--- src/rtl/ramp_pwm_gen.sv ---
// Triangle ramp engine with an integrated PWM output driven by the current level.
// Config is shadowed on an accepted start edge and is ignored for the rest of the run.
module ramp_pwm_gen #(
    parameter int LVL_W  = 4,
    parameter int STEP_W = 8,
    parameter int HOLD_W = 10,
    parameter int CNT_W  = 4
) (
    input  logic              clk,
    input  logic              rst,
    input  logic              start,
    input  logic              abort,
    input  logic [STEP_W-1:0] step_div,
    input  logic [LVL_W-1:0]  max_lvl,
    input  logic [HOLD_W-1:0] hold_hi,
    input  logic [HOLD_W-1:0] hold_lo,
    input  logic [CNT_W-1:0]  loop_cnt,
    output logic [LVL_W-1:0]  level,
    output logic              pwm,
    output logic              busy,
    output logic              done,
    output logic [2:0]        phase
);
    // state   | meaning
    // IDLE    | waiting for a start edge
    // UP      | level rises one step per tick
    // HOLD_HI | level held at peak
    // DOWN    | level falls one step per tick
    // HOLD_LO | level held at 0 between triangles
    typedef enum logic [2:0] {
        IDLE    = 3'd0,
        UP      = 3'd1,
        HOLD_HI = 3'd2,
        DOWN    = 3'd3,
        HOLD_LO = 3'd4
    } state_t;

    state_t            state, state_n;
    logic [LVL_W-1:0]  level_q, level_n;
    logic [LVL_W-1:0]  pcnt, pcnt_n;
    logic [STEP_W-1:0] scnt, scnt_n;
    logic [HOLD_W-1:0] hcnt, hcnt_n;
    logic [CNT_W-1:0]  loops_left, loops_n;
    logic [STEP_W-1:0] step_s;
    logic [LVL_W-1:0]  max_s;
    logic [HOLD_W-1:0] hold_hi_s, hold_lo_s;
    logic [CNT_W-1:0]  loop_s;
    logic              start_r, pwm_q, done_q, done_n, pwm_n;
    logic              start_edge, accept, tick;
    logic [STEP_W-1:0] step_last;
    logic [HOLD_W-1:0] hold_hi_last, hold_lo_last;

    assign start_edge   = start & ~start_r;
    assign accept       = (state == IDLE) && start_edge && !abort;
    // Zero step/hold values behave as one clock
    assign step_last    = (step_s == '0) ? '0 : step_s - 1'b1;
    assign hold_hi_last = (hold_hi_s == '0) ? '0 : hold_hi_s - 1'b1;
    assign hold_lo_last = (hold_lo_s == '0) ? '0 : hold_lo_s - 1'b1;
    assign tick         = (scnt == step_last);

    always_comb begin
        state_n = state;
        level_n = level_q;
        scnt_n  = scnt;
        hcnt_n  = hcnt;
        loops_n = loops_left;
        done_n  = 1'b0;
        pcnt_n  = pcnt;
        if (state != IDLE)
            pcnt_n = (pcnt == max_s - 1'b1) ? '0 : pcnt + 1'b1;

        case (state)
            IDLE: begin
                if (accept) begin
                    if (max_lvl != '0) begin
                        state_n = UP;
                        level_n = '0;
                        scnt_n  = '0;
                        pcnt_n  = '0;
                        loops_n = loop_cnt;
                    end else begin
                        done_n = 1'b1;
                    end
                end
            end
            UP: begin
                scnt_n = tick ? '0 : scnt + 1'b1;
                if (tick) begin
                    if (level_q >= max_s - 1'b1) begin
                        level_n = max_s;
                        state_n = HOLD_HI;
                        hcnt_n  = hold_hi_last;
                    end else begin
                        level_n = level_q + 1'b1;
                    end
                end
            end
            HOLD_HI: begin
                if (hcnt == '0) begin
                    state_n = DOWN;
                    scnt_n  = '0;
                end else begin
                    hcnt_n = hcnt - 1'b1;
                end
            end
            DOWN: begin
                scnt_n = tick ? '0 : scnt + 1'b1;
                if (tick) begin
                    if (level_q <= 1) begin
                        level_n = '0;
                        if (loop_s == '0 || loops_left > 1) begin
                            if (loops_left != '0)
                                loops_n = loops_left - 1'b1;
                            state_n = HOLD_LO;
                            hcnt_n  = hold_lo_last;
                        end else begin
                            state_n = IDLE;
                            done_n  = 1'b1;
                        end
                    end else begin
                        level_n = level_q - 1'b1;
                    end
                end
            end
            HOLD_LO: begin
                if (hcnt == '0) begin
                    state_n = UP;
                    scnt_n  = '0;
                end else begin
                    hcnt_n = hcnt - 1'b1;
                end
            end
            default: state_n = IDLE;
        endcase

        if (abort && state != IDLE) begin
            state_n = IDLE;
            level_n = '0;
            scnt_n  = '0;
            pcnt_n  = '0;
            done_n  = 1'b0;
        end

        // PWM is computed from next-cycle values so it lines up with level
        pwm_n = (state_n != IDLE) && (pcnt_n < level_n);
    end

    always_ff @(posedge clk or posedge rst) begin
        if (rst) begin
            state      <= IDLE;
            level_q    <= '0;
            pcnt       <= '0;
            scnt       <= '0;
            hcnt       <= '0;
            loops_left <= '0;
            step_s     <= '0;
            max_s      <= '0;
            hold_hi_s  <= '0;
            hold_lo_s  <= '0;
            loop_s     <= '0;
            start_r    <= 1'b0;
            pwm_q      <= 1'b0;
            done_q     <= 1'b0;
        end else begin
            state      <= state_n;
            level_q    <= level_n;
            pcnt       <= pcnt_n;
            scnt       <= scnt_n;
            hcnt       <= hcnt_n;
            loops_left <= loops_n;
            start_r    <= start;
            pwm_q      <= pwm_n;
            done_q     <= done_n;
            if (accept) begin
                step_s    <= step_div;
                max_s     <= max_lvl;
                hold_hi_s <= hold_hi;
                hold_lo_s <= hold_lo;
                loop_s    <= loop_cnt;
            end
        end
    end

    assign level = level_q;
    assign pwm   = pwm_q;
    assign busy  = (state != IDLE);
    assign done  = done_q;
    assign phase = state;
endmodule
--- config.mk ---
export PLATFORM = ihp-sg13g2
export DESIGN_NAME = ramp_pwm_gen
export DESIGN_NICKNAME = d
export VERILOG_FILES = /design/src/rtl/ramp_pwm_gen.sv
export SDC_FILE = /design/constraint.sdc
export NUM_CORES = 1
export LEC_CHECK = 0
export ABC_AREA = 1
export CAP_MARGIN = 20
export CELL_PAD_IN_SITES_DETAIL_PLACEMENT = 1
export CELL_PAD_IN_SITES_GLOBAL_PLACEMENT = 1
export CORE_AREA = 18 18 141 144
export CTS_CLUSTER_DIAMETER = 50
export DETAILED_ROUTE_END_ITERATION = 16
export DIE_AREA = 0 0 159 162
export DONT_BUFFER_PORTS = 1
export PLACE_DENSITY = 0.87
export SLEW_MARGIN = 20
export SYNTH_ARGS = -nofsm -noshare
export SYNTH_HDL_FRONTEND = slang
export SYNTH_SLANG_ARGS = --single-unit
--- constraint.sdc ---
create_clock -name clk -period 5.5 [get_ports clk]
set_input_delay 1.1 -clock clk [delete_from_list [all_inputs] [get_ports clk]]
set_output_delay 1.1 -clock clk [all_outputs]
set_load 0.01 [all_outputs]
--- ihp-sg13g2_excerpts/config.mk ---
# Excerpt of ihp-sg13g2/config.mk
# A value set with ?= is a default, which the design's own settings replace.
export DONT_USE_CELLS += \
sg13g2_lgcp_1 \
sg13g2_sighold \
sg13g2_slgcp_1 \
sg13g2_dfrbp_2
export CORE_MARGIN ?= 17.5
export PLACE_DENSITY ?= 0.65
export MIN_ROUTING_LAYER    ?= Metal2
export MAX_ROUTING_LAYER    ?= Metal5
--- ihp-sg13g2_excerpts/tech.lef ---
# Excerpt of ihp-sg13g2/lef/sg13g2_tech.lef
LAYER Metal2
  TYPE ROUTING ;
  DIRECTION VERTICAL ;
  PITCH 0.48 ;
  WIDTH 0.20 ;
END Metal2
LAYER Metal3
  TYPE ROUTING ;
  DIRECTION HORIZONTAL ;
  PITCH 0.42 ;
  WIDTH 0.20 ;
END Metal3
LAYER Metal4
  TYPE ROUTING ;
  DIRECTION VERTICAL ;
  PITCH 0.48 ;
  WIDTH 0.20 ;
END Metal4
LAYER Metal5
  TYPE ROUTING ;
  DIRECTION HORIZONTAL ;
  PITCH 0.42 ;
  WIDTH 0.20 ;
END Metal5
# Excerpt of ihp-sg13g2/lef/sg13g2_stdcell.lef
SITE CoreSite
  CLASS CORE ;
  SIZE 0.48 BY 3.78 ;
END CoreSite
--- ihp-sg13g2_excerpts/setRC.tcl ---
# Excerpt of ihp-sg13g2/setRC.tcl
# kohm/um and pF/um, for estimates until the routed wires are extracted.
set_layer_rc -layer Metal2 -resistance 2.53519E-03 -capacitance 1.69121E-04
set_layer_rc -layer Metal3 -resistance 1.54329E-03 -capacitance 1.82832E-04
set_layer_rc -layer Metal4 -resistance 6.31424E-04 -capacitance 1.66454E-04
set_layer_rc -layer Metal5 -resistance 6.84051E-04 -capacitance 8.57431E-05
set_wire_rc -signal -resistance 2.07259E-03 -capacitance 1.73072E-04
set_wire_rc -clock -resistance 2.48603E-03 -capacitance 1.44812E-04
--- ihp-sg13g2_excerpts/cells.lib ---
/* Parts of the Liberty data used for synthesis and timing (excerpt, values as in the source). It
   holds, for a selection of cell families, the type with the most instances after synthesis of the
   first run. It also covers part of the worst setup path after layout of the first run. Some of
   that path's arcs have their delay table, in full. Other cells, attributes and tables are omitted.
   */
/* ihp-sg13g2/lib/sg13g2_stdcell_typ_1p20V_25C.lib */
library (sg13g2_stdcell_typ_1p20V_25C) {
  delay_model : table_lookup;
  capacitive_load_unit (1,pf);
  leakage_power_unit : "1pW";
  time_unit : "1ns";
  voltage_unit : "1V";
  nom_temperature : 25;
  nom_voltage : 1.2;
  operating_conditions (sg13g2_stdcell_typ_1p20V_25C) {
    process : 1;
    temperature : 25;
    voltage : 1.2;
  }
  lu_table_template (TIMING_DELAY_7x7ds1) {
    variable_1 : input_net_transition;
    variable_2 : total_output_net_capacitance;
  }
  cell (sg13g2_a21oi_1) {
    area : 9.072;
    cell_leakage_power : 114.477;
    pin (Y) {
      direction : "output";
      function : "!((A1*A2)+B1)";
    }
    pin (A1) {
      direction : "input";
      capacitance : 0.00301392;
    }
    pin (A2) {
      direction : "input";
      capacitance : 0.00304949;
    }
    pin (B1) {
      direction : "input";
      capacitance : 0.00287829;
    }
  }
  cell (sg13g2_dfrbpq_1) {
    area : 48.9888;
    cell_leakage_power : 510.516;
    pin (Q) {
      direction : "output";
      function : "IQ";
      timing () {
        related_pin : "CLK";
        timing_sense : non_unate;
        timing_type : rising_edge;
        cell_fall (TIMING_DELAY_7x7ds1) {
          index_1 ("0.0186, 0.0966, 0.174, 0.3294, 0.6408, 1.263, 2.5074");
          index_2 ("0.001, 0.0234, 0.039, 0.0648, 0.108, 0.18, 0.3");
          values ( \
            "0.154285, 0.209118, 0.243731, 0.300859, 0.396453, 0.555453, 0.820278", \
            "0.191894, 0.246853, 0.281603, 0.338701, 0.434144, 0.593605, 0.857955", \
            "0.217177, 0.272107, 0.306819, 0.363899, 0.459339, 0.618299, 0.883161", \
            "0.253708, 0.308658, 0.343414, 0.400468, 0.495945, 0.654813, 0.919667", \
            "0.304544, 0.359502, 0.394272, 0.451322, 0.546755, 0.705678, 0.97054", \
            "0.373717, 0.428682, 0.463415, 0.520528, 0.615938, 0.774976, 1.03977", \
            "0.460282, 0.51517, 0.549932, 0.607023, 0.702482, 0.861511, 1.12629" \
          );
        }
      }
    }
    pin (CLK) {
      direction : "input";
      capacitance : 0.00276968;
    }
    pin (D) {
      direction : "input";
      capacitance : 0.00141962;
    }
    pin (RESET_B) {
      direction : "input";
      capacitance : 0.00508666;
    }
    ff (IQ,IQN) {
      clear : "RESET_B'";
      clocked_on : "CLK";
      next_state : "D";
    }
  }
  cell (sg13g2_inv_1) {
    area : 5.4432;
    cell_leakage_power : 63.0032;
    pin (Y) {
      direction : "output";
      function : "!(A)";
    }
    pin (A) {
      direction : "input";
      capacitance : 0.00286745;
    }
  }
  cell (sg13g2_nand2_1) {
    area : 7.2576;
    cell_leakage_power : 81.2456;
    pin (Y) {
      direction : "output";
      function : "!(A*B)";
    }
    pin (A) {
      direction : "input";
      capacitance : 0.00288593;
    }
    pin (B) {
      direction : "input";
      capacitance : 0.00297812;
    }
  }
  cell (sg13g2_nand2_2) {
    area : 10.8864;
    pin (Y) {
      direction : "output";
      function : "!(A*B)";
      timing () {
        related_pin : "A";
        timing_sense : negative_unate;
        timing_type : combinational;
        cell_fall (TIMING_DELAY_7x7ds1) {
          index_1 ("0.0186, 0.0966, 0.174, 0.3294, 0.6408, 1.263, 2.5074");
          index_2 ("0.001, 0.0468, 0.078, 0.1296, 0.216, 0.36, 0.6");
          values ( \
            "0.027759, 0.128487, 0.194985, 0.3049, 0.488909, 0.795165, 1.30555", \
            "0.0486642, 0.169885, 0.237191, 0.347275, 0.531201, 0.837848, 1.34838", \
            "0.0604594, 0.205843, 0.277278, 0.388975, 0.572965, 0.879277, 1.39052", \
            "0.0763355, 0.262417, 0.345925, 0.467489, 0.655471, 0.962134, 1.4726", \
            "0.099341, 0.346731, 0.452737, 0.598365, 0.809961, 1.12933, 1.64114", \
            "0.131764, 0.467953, 0.607116, 0.796369, 1.05556, 1.42464, 1.97195", \
            "0.178595, 0.631576, 0.82412, 1.07624, 1.41814, 1.88283, 2.53313" \
          );
        }
      }
    }
    pin (A) {
      direction : "input";
      capacitance : 0.00559162;
    }
    pin (B) {
      direction : "input";
      capacitance : 0.00571313;
    }
  }
  cell (sg13g2_nor2_1) {
    area : 7.2576;
    cell_leakage_power : 82.9235;
    pin (Y) {
      direction : "output";
      function : "!(A+B)";
      timing () {
        related_pin : "B";
        timing_sense : negative_unate;
        timing_type : combinational;
        cell_fall (TIMING_DELAY_7x7ds1) {
          index_1 ("0.0186, 0.0966, 0.174, 0.3294, 0.6408, 1.263, 2.5074");
          index_2 ("0.001, 0.0234, 0.039, 0.0648, 0.108, 0.18, 0.3");
          values ( \
            "0.0219387, 0.0737406, 0.108211, 0.165142, 0.260506, 0.419373, 0.68405", \
            "0.0431965, 0.119781, 0.157191, 0.215366, 0.310773, 0.469518, 0.734276", \
            "0.0545436, 0.154157, 0.198188, 0.261703, 0.359724, 0.518755, 0.783124", \
            "0.0688692, 0.205559, 0.262306, 0.339533, 0.449556, 0.615191, 0.880689", \
            "0.0873237, 0.280785, 0.358076, 0.459941, 0.597672, 0.790102, 1.0737", \
            "0.10902, 0.384406, 0.495475, 0.63532, 0.822689, 1.06863, 1.40788", \
            "0.131103, 0.515321, 0.67762, 0.882984, 1.14255, 1.48329, 1.92656" \
          );
        }
      }
    }
    pin (A) {
      direction : "input";
      capacitance : 0.00304068;
    }
    pin (B) {
      direction : "input";
      capacitance : 0.00291906;
    }
  }
}
-- Use of the excerpt's cells after synthesis of the first run
- instances and area (cell type ; count ; area (um^2)):
    nand2_1 ; 91 ; 660.4
    inv_1 ; 85 ; 462.7
    dfrbpq_1 ; 72 ; 3527.2
    nor2_1 ; 69 ; 500.8
    a21oi_1 ; 55 ; 499.0
    nand2_2 ; 17 ; 185.1
    types not in the excerpt (22) ; 182 ; 2008.5
    all cells ; 571 ; 7843.6

-- Worst setup path after layout of the first run, arc by arc
Loads are pin plus wire capacitance. Wire resistance can move a delay away from a plain table lookup.
- path type: reg-to-reg
- clock arrival at the launching flip-flop: 0.3396 ns
- arc by arc (cell type ; pins ; edges ; input wire delay (ns) ; input transition (ns) ; fanout ; output load (pF) ; arc delay (ns)):
    dfrbpq_1 ; CLK->Q ; rise->fall ; 0.0000 ; 0.0345 ; 3 ; 0.0209 ; 0.2106
    nor2_2 ; A->Y ; fall->rise ; 0.0002 ; 0.0719 ; 3 ; 0.0151 ; 0.1006
    nand3_1 ; A->Y ; rise->fall ; 0.0002 ; 0.0835 ; 4 ; 0.0211 ; 0.1959
    nor3_2 ; C->Y ; fall->rise ; 0.0001 ; 0.1955 ; 4 ; 0.0174 ; 0.1707
    nand3_1 ; A->Y ; rise->fall ; 0.0002 ; 0.1589 ; 5 ; 0.0238 ; 0.2480
    buf_1 ; A->X ; fall->fall ; 0.0004 ; 0.2224 ; 8 ; 0.0366 ; 0.2025
    nand2_2 ; A->Y ; fall->rise ; 0.0004 ; 0.1202 ; 1 ; 0.0081 ; 0.0569
    nand2_2 ; A->Y ; rise->fall ; 0.0001 ; 0.0444 ; 1 ; 0.0094 ; 0.0544
    nand2_1 ; A->Y ; fall->rise ; 0.0002 ; 0.0448 ; 1 ; 0.0064 ; 0.0471
    nand2_1 ; B->Y ; rise->fall ; 0.0001 ; 0.0526 ; 1 ; 0.0064 ; 0.0696
    nor2_2 ; B->Y ; fall->rise ; 0.0001 ; 0.0586 ; 2 ; 0.0133 ; 0.0828
    nand2_2 ; A->Y ; rise->fall ; 0.0002 ; 0.0755 ; 6 ; 0.0390 ; 0.1382
    nor2b_2 ; A->Y ; fall->rise ; 0.0008 ; 0.1319 ; 3 ; 0.0149 ; 0.1049
    nor2_1 ; B->Y ; rise->fall ; 0.0002 ; 0.0921 ; 1 ; 0.0079 ; 0.0649
    nor2_2 ; B->Y ; fall->rise ; 0.0001 ; 0.0476 ; 2 ; 0.0092 ; 0.0655
    nand4_1 ; A->Y ; rise->fall ; 0.0000 ; 0.0582 ; 8 ; 0.0380 ; 0.3679
    buf_1 ; A->X ; fall->fall ; 0.0005 ; 0.4328 ; 6 ; 0.0288 ; 0.2207
    buf_1 ; A->X ; fall->fall ; 0.0003 ; 0.0994 ; 8 ; 0.0353 ; 0.1695
    o21ai_1 ; A1->Y ; fall->rise ; 0.0001 ; 0.1150 ; 1 ; 0.0058 ; 0.1347
- arrival time: 3.0489 ns
- required time: 5.6952 ns
- path slack: 2.6463 ns

==> metrics.md, run 1 <==
| Metric | Value |
|---|---|
| Status | finished, violations left |
| Failing checks | fanout limit |
| Initial DRC Count | 313 |
| Pin count of the biggest net entering global routing | 17 |
| Peak supply drop | 4.74 mV |
| Max-fanout violation count | 1 |
| Clk sink count | 72 |
| Final Util | 0.545 |
| CTS tree | built |
| HPWL Detailed | 13000 um |
| Crit end category | flip-flop |
| Multi-input logic area | 3690 um2 |
| Die ar. | 25800 um2 |
| Clk slew on worst S/H paths | 0.03 ns |
| Clock Latency Late Sink | 0.35 ns |
| Worst Skew | 0.0170 ns |
| Wire per inst | 27.3 um |
| CTS-repair resized insts | 0 |
| Max Transition Viols Final | 0 |
| CTS buffer count | 17 |
| Post-CTS repair timing setup buffer count | 0 |
| Endpoints failing setup | 0 |
| Max-Cap Viols | 0 |
| WHS Path Cells | 2 |
| Io pins | 50 |
| Number of inserted diodes | 0 |
| NumNets Final | 638 |
| Gpl congestion | 0.505 |
| Reg-to-Reg Start | step_s[0] |
| Normalized max-slew margin | 0.827 |
| HP Class | reg2reg |
| Via count | 3809 |
| Initial antenna violation count | 0 |
| Vias in the first global route | 3977 |
| Crit Path Class | reg2reg |
| Metal3 wire length | 6350 um |
| # DRC | 0 |
| Cell Area, Synth | 7840 um2 |
| # port buffers | 0 |
| Rows | 33 |
| Flip-flop and latch count after synthesis | 72 |
| Htree depth | 4 |
| Avg Cell Area, Syn | 13.7 um2 |
| Pre-antenna DRT Iters | 4 |
| Period utilization | 0.519 |
| Root Buffer | buf_4 |
| Die width | 159 um |
| Yosys warns | 1 |
| Hold_sp | loop_s[2] |
| Arrival time worst endpoint | 3.05 ns |
| RSZ-0062 raised after global routing | false |
| Unique masters post-synth | 28 |
| Syn nets | 611 |
| Clk buf depth | 2 |
| Gr usage total | 0.0903 |
| Reg area | 3530 um2 |
| Placeable Area | 15300 um2 |
| # fillers | 1106 |
| DRT antenna net count | 0 |
| Pleak | 0.406 uW |
| Fin Setup TNS | 0 ns |
| Metal4 routed WL | 487 um |
| Startpoint Class | flip-flop |
| Drt via density | 6.31 |
| Gr ovfl total | 0 |
| CTS Hold Buffers Added | 0 |
| Sequential share of the synthesized area | 0.450 |
| First-pass GRT wire length | 26400 um |
| Hold Fails Final Rpt | 0 |
| Metal2 Wirelength | 9640 um |
| Reg-to-reg endpoint | hcnt[0] |
| Fmax | 350 MHz |
| Tightest Pin Transition | 0.433 ns |
| Die height | 162 um |
| Routed WL | 16500 um |
| Pwr/cell area | 240 nW/um2 |
| Tapcells | 0 |
| Initial Util | 0.514 |
| Synth Instances | 571 |
| R2R Setup Slk | 2.65 ns |
| Min Clock Period, post-route | 2.85 ns |
| Area Overhead vs Synth | 5.99% |
| CP Data Required Time | 5.70 ns |
| Worst Hold Endpoint | loop_s[2] |
| CP max FO | 8 |
| R2R depth | 18 |
| Layout cell share with drive strength beyond 1 | 0.0911 |
-- report_power, final --
part | internal (uW) | switching (uW)
sequential | 963 | 95.6
combinational | 218 | 342
clock | 224 | 150
-- through the flow --
step / total power, uW / area [um2] / cells / worst slack, ns / hold slack (ns)
finish: 1990 / 8310 / 604 / 2.65 / 0.296
global route: 2110 / 8310 / 604 / 2.35 / 0.312
CTS: 2000 / 8310 / 604 / 2.72 / 0.298
detailed placement: 1610 / 7880 / 579 / 2.76 / 0.287
global placement: 1570 / 7880 / 579 / 2.90 / 0.281
floorplan: 1470 / 7840 / 571 / 2.94 / 0.266
-- critical path, stage by stage, from the launching register on --
cell and delay (ns):
dfrbpq_1 0.21, nor2_2 0.10, nand3_1 0.20, nor3_2 0.17
nand3_1 0.25, buf_1 0.20, nand2_2 0.06, nand2_2 0.05
nand2_1 0.05, nand2_1 0.07, nor2_2 0.08, nand2_2 0.14
nor2b_2 0.10, nor2_1 0.06, nor2_2 0.07, nand4_1 0.37
buf_1 0.22, buf_1 0.17, o21ai_1 0.13
-- how the worst max path moves through the flow --
| stage | from | endpoint | cells after the start |
|---|---|---|---|
| after detailed placement | start | scnt[7] | 15 |
| after floorplan | rst | done | 1 |
| final | step_s[0] | hcnt[0] | 18 |
| after global placement | start | scnt[7] | 15 |
| after global routing | step_s[0] | hcnt[0] | 18 |
| after CTS | step_s[0] | hcnt[0] | 18 |
-- Yosys cell counts (all sizes together) --
cell type  instances  area [um2]
nand2            108         846
inv               89         499
nor2              81         631
dfrbpq            72        3530
a21oi             55         499
o21ai             40         363
nor3              26         243
nand3             25         227
mux2              21         381
buf               14         125
xnor2             13         189
nand2b             9        81.6
nor2b              6        61.7
and3               3        38.1
nand4              2        21.8
nor4               2        43.5
xor2               2        29.0
a22oi              1        10.8
nand3b             1        12.7
or4                1        14.5
-- flip-flops by register name, indices dropped and copies added (netlist names) --
register	cells
hcnt	10
hold_hi_s	10
hold_lo_s	10
scnt	8
step_s	8
level	4
loop_s	4
loops_left	4
max_s	4
pcnt	4
phase	3
done	1
pwm	1
start_r	1
-- routing by layer --
metal	share of wire	track usage	up-vias
Metal5	0	0	-
Metal3	0.39	0.124	80
Metal1	-	-	1944
Metal2	0.59	0.255	1785
Metal4	0.030	0.000179	0
-- final cells by class --
cell class | instances | area share
Multi-Input combinational cell | 396 | 0.444
Clock inverter | 8 | 0.00524
Inverter | 89 | 0.0600
Sequential cell | 72 | 0.424
Clock buffer | 17 | 0.0471
Timing Repair Buffer | 22 | 0.0192
-- placed cells by master, fill, tap and decap left out --
master    count
nor3_2        1
nor3_1       25
nand3b_1      1
nand2_1      91
nand4_1       2
buf_4         1
inv_4         2
nor2b_1       4
o21ai_1      40
nand2_2      17
nor2b_2       2
a22oi_1       1
dfrbpq_1     72
a21oi_1      55
buf_1        22
inv_1        93
nand3_1      25
nor2_2       12
nand2b_1      9
mux2_1       21
xor2_1        2
nor2_1       69
inv_2         2
or4_1         1
buf_8        16
nor4_2        2
xnor2_1      13
and3_1        3
-- kinds of logic after synthesis --
logic type                share of synthesized area
and+or+nand+nor                               0.283
buffers and inverters                        0.0796
AOI/OAI and AO/OA                             0.111
DFF                                           0.450
muxes                                        0.0486
xor gates and xnor gates                     0.0278
Note: power is estimated with default switching activity, not from simulation.
==> run 2, diff against run 1 <==
--- a/config.mk
+++ b/config.mk
@@ -5,16 +5,16 @@
 export SDC_FILE = /design/constraint.sdc
 export NUM_CORES = 1
 export LEC_CHECK = 0
-export ABC_AREA = 1
+export ABC_AREA = 0
 export CAP_MARGIN = 20
 export CELL_PAD_IN_SITES_DETAIL_PLACEMENT = 1
 export CELL_PAD_IN_SITES_GLOBAL_PLACEMENT = 1
-export CORE_AREA = 18 18 141 144
+export CORE_AREA = 18 18 156 159
 export CTS_CLUSTER_DIAMETER = 50
 export DETAILED_ROUTE_END_ITERATION = 16
-export DIE_AREA = 0 0 159 162
+export DIE_AREA = 0 0 174 177
 export DONT_BUFFER_PORTS = 1
-export PLACE_DENSITY = 0.87
+export PLACE_DENSITY = 0.78
 export SLEW_MARGIN = 20
 export SYNTH_ARGS = -nofsm -noshare
 export SYNTH_HDL_FRONTEND = slang
==> constraint.sdc (replaced) <==
create_clock -name clk -period 2.3 [get_ports clk]
set_input_delay 0.46 -clock clk [delete_from_list [all_inputs] [get_ports clk]]
set_output_delay 0.46 -clock clk [all_outputs]
set_load 0.01 [all_outputs]
==> run 2 against run 1 <==
The flow still finishes with violations (fanout limit); sequential cell count did not move; clock skew fell by 0.013 ns; worst hold slack got worse by 0.10 ns; sequential power rose to 2.5 times the previous value; register-to-register slack got worse by 2.4 ns; synthesized cell count fell by 2.5%; area after synthesis rose by 9.1%; cell count fell by 2.5%; critical path type unchanged; largest power group unchanged; highest routed layer is now Metal5.
==> metrics.md, run 2 <==
| Metric | Value |
|---|---|
| Endpoints failing setup | 0 (unchanged) |
| Commonest non-fill, non-tap cell in the layout | dfrbpq_1 |
| Startpoint Class | flip-flop |
| Cell Area, Synth | 8560 um2 (+9.1%) |
| Gr ovfl total | 0 (unchanged) |
| Die ar. | 30800 um2 (+20%) |
| HPWL Detailed | 14000 um (+7.6%) |
| Unique masters post-synth | 32 (+14%) |
| Synth Instances | 557 (-2.5%) |
| Flip-flop and latch count after synthesis | 72 (unchanged) |
| Syn nets | 597 (-2.3%) |
| Avg Cell Area, Syn | 15.4 um2 (+12%) |
| Initial DRC Count | 262 (-16%) |
| Initial antenna violation count | 0 (unchanged) |
| Tightest Pin Transition | 0.438 ns (+0.00541 ns) |
| Net Sw Frac | 0.289 (-0.00572) |
| DRT antenna net count | 0 (unchanged) |
| Top FF cell, synth | dfrbpq_1 |
| Tapcells | 0 (unchanged) |
| Placeable Area | 19300 um2 (+26%) |
| Gpl congestion | 0.493 (-2.5%) |
| Post-synth top area share | 0.412 (-0.0375) |
| Max-Cap Viols | 0 (unchanged) |
| Pin count of the biggest net entering global routing | 17 (unchanged) |
| Number of inserted diodes | 0 (unchanged) |
| Wire per inst | 30.8 um (+13%) |
| Min Clock Period, post-route | 2.07 ns (-0.788 ns) |
| Die height | 177 um (+9.3%) |
| CTS Hold Buffers Added | 0 (unchanged) |
| NumNets Final | 623 (-2.4%) |
| CTS tree | built |
| Clock group share of total power | 0.257 (+0.069) |
| # DRC | 0 (unchanged) |
| Clock Latency Late Sink | 0.29 ns (-0.06 ns) |
| Gr usage total | 0.0823 (-0.00804) |
| Area Overhead vs Synth | 8.52% |
| Root Buffer | buf_8 |
| Metal2 Wirelength | 9910 um (+2.8%) |
| Crit Path Class | reg2reg |
| Crit end category | flip-flop |
| Post-synth top cells | dfrbpq_1, o21ai_1, nor2_1, mux2_1, buf_1 |
| Initial Util | 0.444 (-0.0695) |
| Max Transition Viols Final | 0 (unchanged) |
| Metal3 wire length | 7600 um (+20%) |
| Pwr Total | 5790 uW (+190%) |
| CTS-repair resized insts | 0 (unchanged) |
| First-pass GRT wire length | 28800 um (+9.0%) |
| Max-fanout violation count | 1 (unchanged) |
| Worst Skew | 0.00401 ns (-0.0130 ns) |
| Fin Setup TNS | 0 ns (unchanged) |
| Rows | 37 (+12%) |
| Yosys warns | 1 (unchanged) |
| Vias in the first global route | 4291 (+7.9%) |
| Failing checks | fanout limit |
| # port buffers | 0 (unchanged) |
| Clk sink count | 72 (unchanged) |
| Hold Fails Final Rpt | 0 (unchanged) |
| Clk buf depth | 2 (unchanged) |
| Via count | 4047 (+6.2%) |
| Sequential share of the synthesized area | 0.412 (-0.0375) |
| Commonest non-fill, non-tap cells in the layout | dfrbpq_1, o21ai_1, nor2_1 |
| Switching power | 1670 uW (+190%) |
| Normalized max-slew margin | 0.825 (-0.00216) |
| Drt via density | 6.87 (+9.0%) |
| Metal4 routed WL | 549 um (+13%) |
| Top post-synthesis cells by area | dfrbpq_1, mux2_1, o21ai_1, nor2_1, a21oi_1 |
| Pwr/cell area | 624 nW/um2 (+160%) |
| Area leader, netlist | dfrbpq_1 |
| Cell with the most instances after synthesis | dfrbpq_1 |
| Peak supply drop | 4.52 mV (-4.7%) |
| Io pins | 50 (unchanged) |
| Logic pwr share | 0.278 (-0.003) |
| RSZ-0062 raised after global routing | false |
| Pleak | 0.620 uW (+53%) |
| Arrival time worst endpoint | 2.23 ns (-0.82 ns) |
| Routed WL | 18100 um (+10%) |
| Clk slew on worst S/H paths | 0.03 ns (about the same) |
| Int Power | 4120 uW (+190%) |
| Period utilization | 0.898 (+0.379) |
| Flop pwr share | 0.466 (-0.066) |
| Layout cell share with drive strength beyond 1 | 0.0424 (-0.0486) |
| Die width | 174 um (+9.4%) |
| Largest regs | hcnt (10), hold_hi_s (10), hold_lo_s (10) |
| CP max FO | 8 (unchanged) |
| HP Class | in2reg |
| Fmax | 484 MHz (+38%) |
| CP Data Required Time | 2.47 ns (-3.23 ns) |
| Pre-antenna DRT Iters | 4 (unchanged) |
| CTS buffer count | 17 (unchanged) |
| Htree depth | 4 (unchanged) |
| Status | finished, violations left |
==> run 2: area by class of cell <==
cell class | instances | area, um2
fill | 1307 | 9980
inverter | 28 | 152
sequential | 72 | 3530
clock inverter | 8 | 43.5
multi-input combinational | 414 | 4440
clock buffer | 17 | 749
timing repair buffer | 50 | 374
==> run 2: what timing repair did <==
action / 4_1_cts / 5_1_grt
setup endpoints to repair: 0 / 15
hold endpoints to repair: 0 / 0
setup buffers: 0 / 3
==> run 2: power groups by stage <==
| stage | Combinational [uW] | Clock, uW | Sequential (uW) |
|---|---|---|---|
| detailed placement | 1580 | 0 | 2710 |
| floorplan | 1430 | 0 | 2530 |
| global placement | 1520 | 0 | 2680 |
| finish | 1610 | 1490 | 2700 |
| CTS | 1600 | 1510 | 2700 |
| global route | 1810 | 1560 | 2750 |
==> run 2: through the flow <==
step,std cells,cell area (um2),util,hold slack [ns],setup slack [ns]
4_1_cts,586,9260,0.480,0.173,0.0664
5_1_grt,589,9290,0.482,0.162,0.0348
6_report,589,9290,0.482,0.194,0.234
2_1_floorplan,557,8560,-,0.270,0.341
3_3_place_gp,561,8460,0.439,0.282,0.167
3_5_place_dp,561,8460,0.439,0.299,0.0673
==> run 2: metal layers <==
metal | up-vias | share of wire | global-route usage
Metal5 | - | 0.0026 | 0
Metal4 | 5 | 0.030 | 0
Metal3 | 81 | 0.42 | 0.121
Metal2 | 1882 | 0.55 | 0.221
Metal1 | 2079 | - | -
==> run 2: worst paths after layout <==
path                       startpoint   endpoint  slack [ns]  cells after the start
max in group asynchronous         rst    hcnt[5]        1.31                      3
min reg2reg                   hcnt[9]    hcnt[9]        0.30                      2
min                             start    start_r        0.19                      0
max                         step_s[1]    hcnt[0]        0.23                     12
max reg2reg                 step_s[1]    hcnt[0]        0.23                     12
min in group asynchronous         rst  loop_s[0]        0.48                      1
==> run 2: critical path: stages (launching register included) <==
cell,delay (ns)
dfrbpq_1,0.19
buf_1,0.14
or3_1,0.20
a221oi_1,0.18
and4_1,0.20
a21oi_1,0.12
or3_1,0.19
o21ai_1,0.14
nand4_1,0.13
buf_4,0.11
buf_1,0.12
nor4_2,0.15
a21oi_1,0.06
==> run 2: kinds of logic (layout without fill, tap and decap cells) <==
family                    Yosys count  after routing  share of synthesized area
DFF                                72             72                      0.412
AOI/OAI and AO/OA                 120            120                      0.139
xor gates and xnor gates           33             33                     0.0560
buffers and inverters              71            103                     0.0689
and+or+nand+nor                   220            220                      0.237
muxes                              41             41                     0.0869
==> run 3, diff against run 2 <==
--- a/config.mk
+++ b/config.mk
@@ -5,16 +5,16 @@
 export SDC_FILE = /design/constraint.sdc
 export NUM_CORES = 1
 export LEC_CHECK = 0
-export ABC_AREA = 0
+export ABC_AREA = 1
 export CAP_MARGIN = 20
 export CELL_PAD_IN_SITES_DETAIL_PLACEMENT = 1
 export CELL_PAD_IN_SITES_GLOBAL_PLACEMENT = 1
-export CORE_AREA = 18 18 156 159
+export CORE_AREA = 18 18 153 156
 export CTS_CLUSTER_DIAMETER = 50
 export DETAILED_ROUTE_END_ITERATION = 16
-export DIE_AREA = 0 0 174 177
+export DIE_AREA = 0 0 171 174
 export DONT_BUFFER_PORTS = 1
-export PLACE_DENSITY = 0.78
+export PLACE_DENSITY = 0.77
 export SLEW_MARGIN = 20
 export SYNTH_ARGS = -nofsm -noshare
 export SYNTH_HDL_FRONTEND = slang
==> run 3 against run 2 <==
Clock skew increased by 0.0028 ns; the flow still finishes with violations (fanout limit); critical endpoint is now hcnt[4]; combinational power decreased by 16%; cell count grew 6.8%; final area fell by 8.0%.
==> metrics.md, run 3 (synthesis gave the netlist of run 1 again) <==
| Metric | Value |
|---|---|
| Min Clock Period, post-route | 2.20 ns (+0.130 ns) |
| First-pass GRT wire length | 26000 um (-9.7%) |
| Drt via density | 6.05 (-12%) |
| Vias in the first global route | 3835 (-11%) |
| Placed inst area | 7960 um2 (-6.0%) |
| Tapcells | 0 (unchanged) |
| Die width | 171 um (-1.7%) |
| Via count | 3805 (-6.0%) |
| # fillers | 1324 (+1.3%) |
| Buf/Inv on CP | 3 (unchanged) |
| Initial DRC Count | 166 (-37%) |
| Die height | 174 um (-1.7%) |
| Initial Util | 0.429 (-0.0153) |
| Gr ovfl total | 0 (unchanged) |
| CTS buffer count | 17 (unchanged) |
| Commonest non-fill, non-tap cell in the layout | inv_1 |
| HPWL Detailed | 13200 um (-5.8%) |
| Layout cell share with drive strength beyond 1 | 0.110 (+0.0673) |
| Number of inserted diodes | 0 (unchanged) |
| Most frequent CP cell | nor2_2 |
| CP Cell Sequence | nor2_2, nand3_1, nor3_2, nand3_1, buf_4, nand2_1, nand2b_1, nand2_1, nand2_2, nor2_2, nand2_2, nor2b_2, nor2_1, nor2_2, nand4_1, buf_2, buf_1, nor4_2, a21oi_1 |
| Pleak | 0.583 uW (-6.1%) |
| Worst Skew | 0.00686 ns (+0.00285 ns) |
| DP Worst Slack | 0.00999 ns (-0.0573 ns) |
| Endpoints failing setup | 0 (unchanged) |
| Placeable Area | 18300 um2 (-5.1%) |
| CTS tree | built |
| Area Overhead vs Synth | 8.88% |
| Logic pwr share | 0.283 (+0.005) |
| Cell area after layout | 8540 um2 (-8.0%) |
| Crit end category | flip-flop |
| Period utilization | 0.955 (+0.0564) |
| NumNets Final | 663 (+6.4%) |
| DRT antenna net count | 0 (unchanged) |
| # DRC | 0 (unchanged) |
| Gpl congestion | 0.497 (+0.73%) |
| Largest regs | hcnt (10), hold_hi_s (10), hold_lo_s (10) |
| Commonest non-fill, non-tap cells in the layout | inv_1, nand2_1, dfrbpq_1 |
| Arrival time worst endpoint | 2.41 ns (+0.18 ns) |
| Fmax | 455 MHz (-5.9%) |
| Clk buf depth | 2 (unchanged) |
| Rows | 36 (-2.7%) |
| # port buffers | 0 (unchanged) |
| Clock Latency Late Sink | 0.34 ns (+0.05 ns) |
| Pwr/cell area | 564 nW/um2 (-9.6%) |
| Htree depth | 4 (unchanged) |
| CTS Hold Buffers Added | 0 (unchanged) |
| Clock group share of total power | 0.188 (-0.069) |
| Io pins | 50 (unchanged) |
| Initial antenna violation count | 0 (unchanged) |
| Root Buffer | buf_4 |
| Clk sink count | 72 (unchanged) |
| Peak supply drop | 12.3 mV (+170%) |
| Crit-path max cell delay | 0.20 ns (about the same) |
| Failing checks | fanout limit |
| Normalized max-slew margin | 0.863 (+0.0373) |
| Int Power | 3390 uW (-18%) |
| Routed WL | 16800 um (-7.5%) |
| Metal3 wire length | 6570 um (-14%) |
| Final worst slack | 0.105 ns (-0.130 ns) |
| CP max FO | 8 (unchanged) |
| Wire per inst | 26.6 um (-13%) |
| Crit Path Class | reg2reg |
| Top delay family on crit path | simple AND/OR/NAND/NOR gates |
| Flop pwr share | 0.529 (+0.063) |
| Die ar. | 29800 um2 (-3.4%) |
| Metal2 Wirelength | 9920 um (about the same) |
| Startpoint Class | flip-flop |
| Tightest Pin Transition | 0.345 ns (-0.0936 ns) |
| Max-Cap Viols | 0 (unchanged) |
| Gr usage total | 0.0769 (-0.00538) |
| Slowest library cell on the worst path | dfrbpq_2 |
| Metal4 routed WL | 263 um (-52%) |
| Hold Fails Final Rpt | 0 (unchanged) |
| Switching power | 1420 uW (-15%) |
| Max-fanout violation count | 1 (unchanged) |
| Clk slew on worst S/H paths | 0.03 ns (about the same) |
| Pre-antenna DRT Iters | 4 (unchanged) |
| Status | finished, violations left |
| CP Data Required Time | 2.52 ns (+0.05 ns) |
| Net Sw Frac | 0.295 (+0.00641) |
| Pin count of the biggest net entering global routing | 17 (unchanged) |
| HP Class | in2reg |
| Max Transition Viols Final | 0 (unchanged) |
==> run 3: final timing paths <==
| path | startpoint | to | slack (ns) | depth (start not counted) |
|---|---|---|---|---|
| worst min register to register | loop_s[3] | loop_s[3] | 0.30 | 2 |
| worst min-delay path | start | start_r | 0.15 | 0 |
| min in group asynchronous | rst | scnt[5] | 0.40 | 1 |
| worst max-delay path | step_s[1] | hcnt[4] | 0.10 | 19 |
| max in group asynchronous | rst | pcnt[3] | 1.36 | 3 |
| worst max register to register | step_s[1] | hcnt[4] | 0.10 | 19 |
==> run 3: final cells by class <==
cell class,instances,area (um2),share of cell area
timing repair buffer,47,356,0.0416
inverter,89,499,0.0584
clock buffer,17,392,0.0459
clock inverter,8,43.5,0.00510
sequential,72,3530,0.413
multi-input combinational,396,3720,0.436
==> run 3: per-layer routing <==
layer,vias to the layer above,part of all wire,global-route usage
Metal2,1755,0.59,0.209
Metal5,-,0,0
Metal1,1997,-,-
Metal4,0,0.016,0
Metal3,53,0.39,0.109
==> run 3: power groups by stage <==
stage	clock network (uW)	registers (uW)	logic, uW
after global routing	981	2590	1540
after detailed placement	0	2560	1340
final	906	2550	1360
after global placement	0	2550	1280
after floorplan	0	2470	1060
after CTS	926	2540	1350
==> run 3: metrics by stage <==
step	instances	hold WS [ns]	TNS (ns)	power (uW)	utilization
after floorplan	571	0.266	0	3520	-
after global placement	590	0.288	0	3820	0.435
after detailed placement	590	0.295	0	3900	0.435
after CTS	615	0.130	0	4820	0.459
after global routing	629	0.111	-0.450	5110	0.467
final	629	0.150	0	4820	0.467
==> run 3: worst register-to-register path: cells and delay by family (launching register included) <==
family,cells,stage delay [ns]
compound gates,1,0.05
buf+inv,3,0.38
flops,1,0.20
simple gates,15,1.44
==> run 3: repair_timing <==
action	4_1_cts	5_1_grt
setup endpoints to repair	2	14
pin swaps	0	6
endpoints found under the hold margin	0	0
setup buffers	0	14
gates resized for setup	1	14
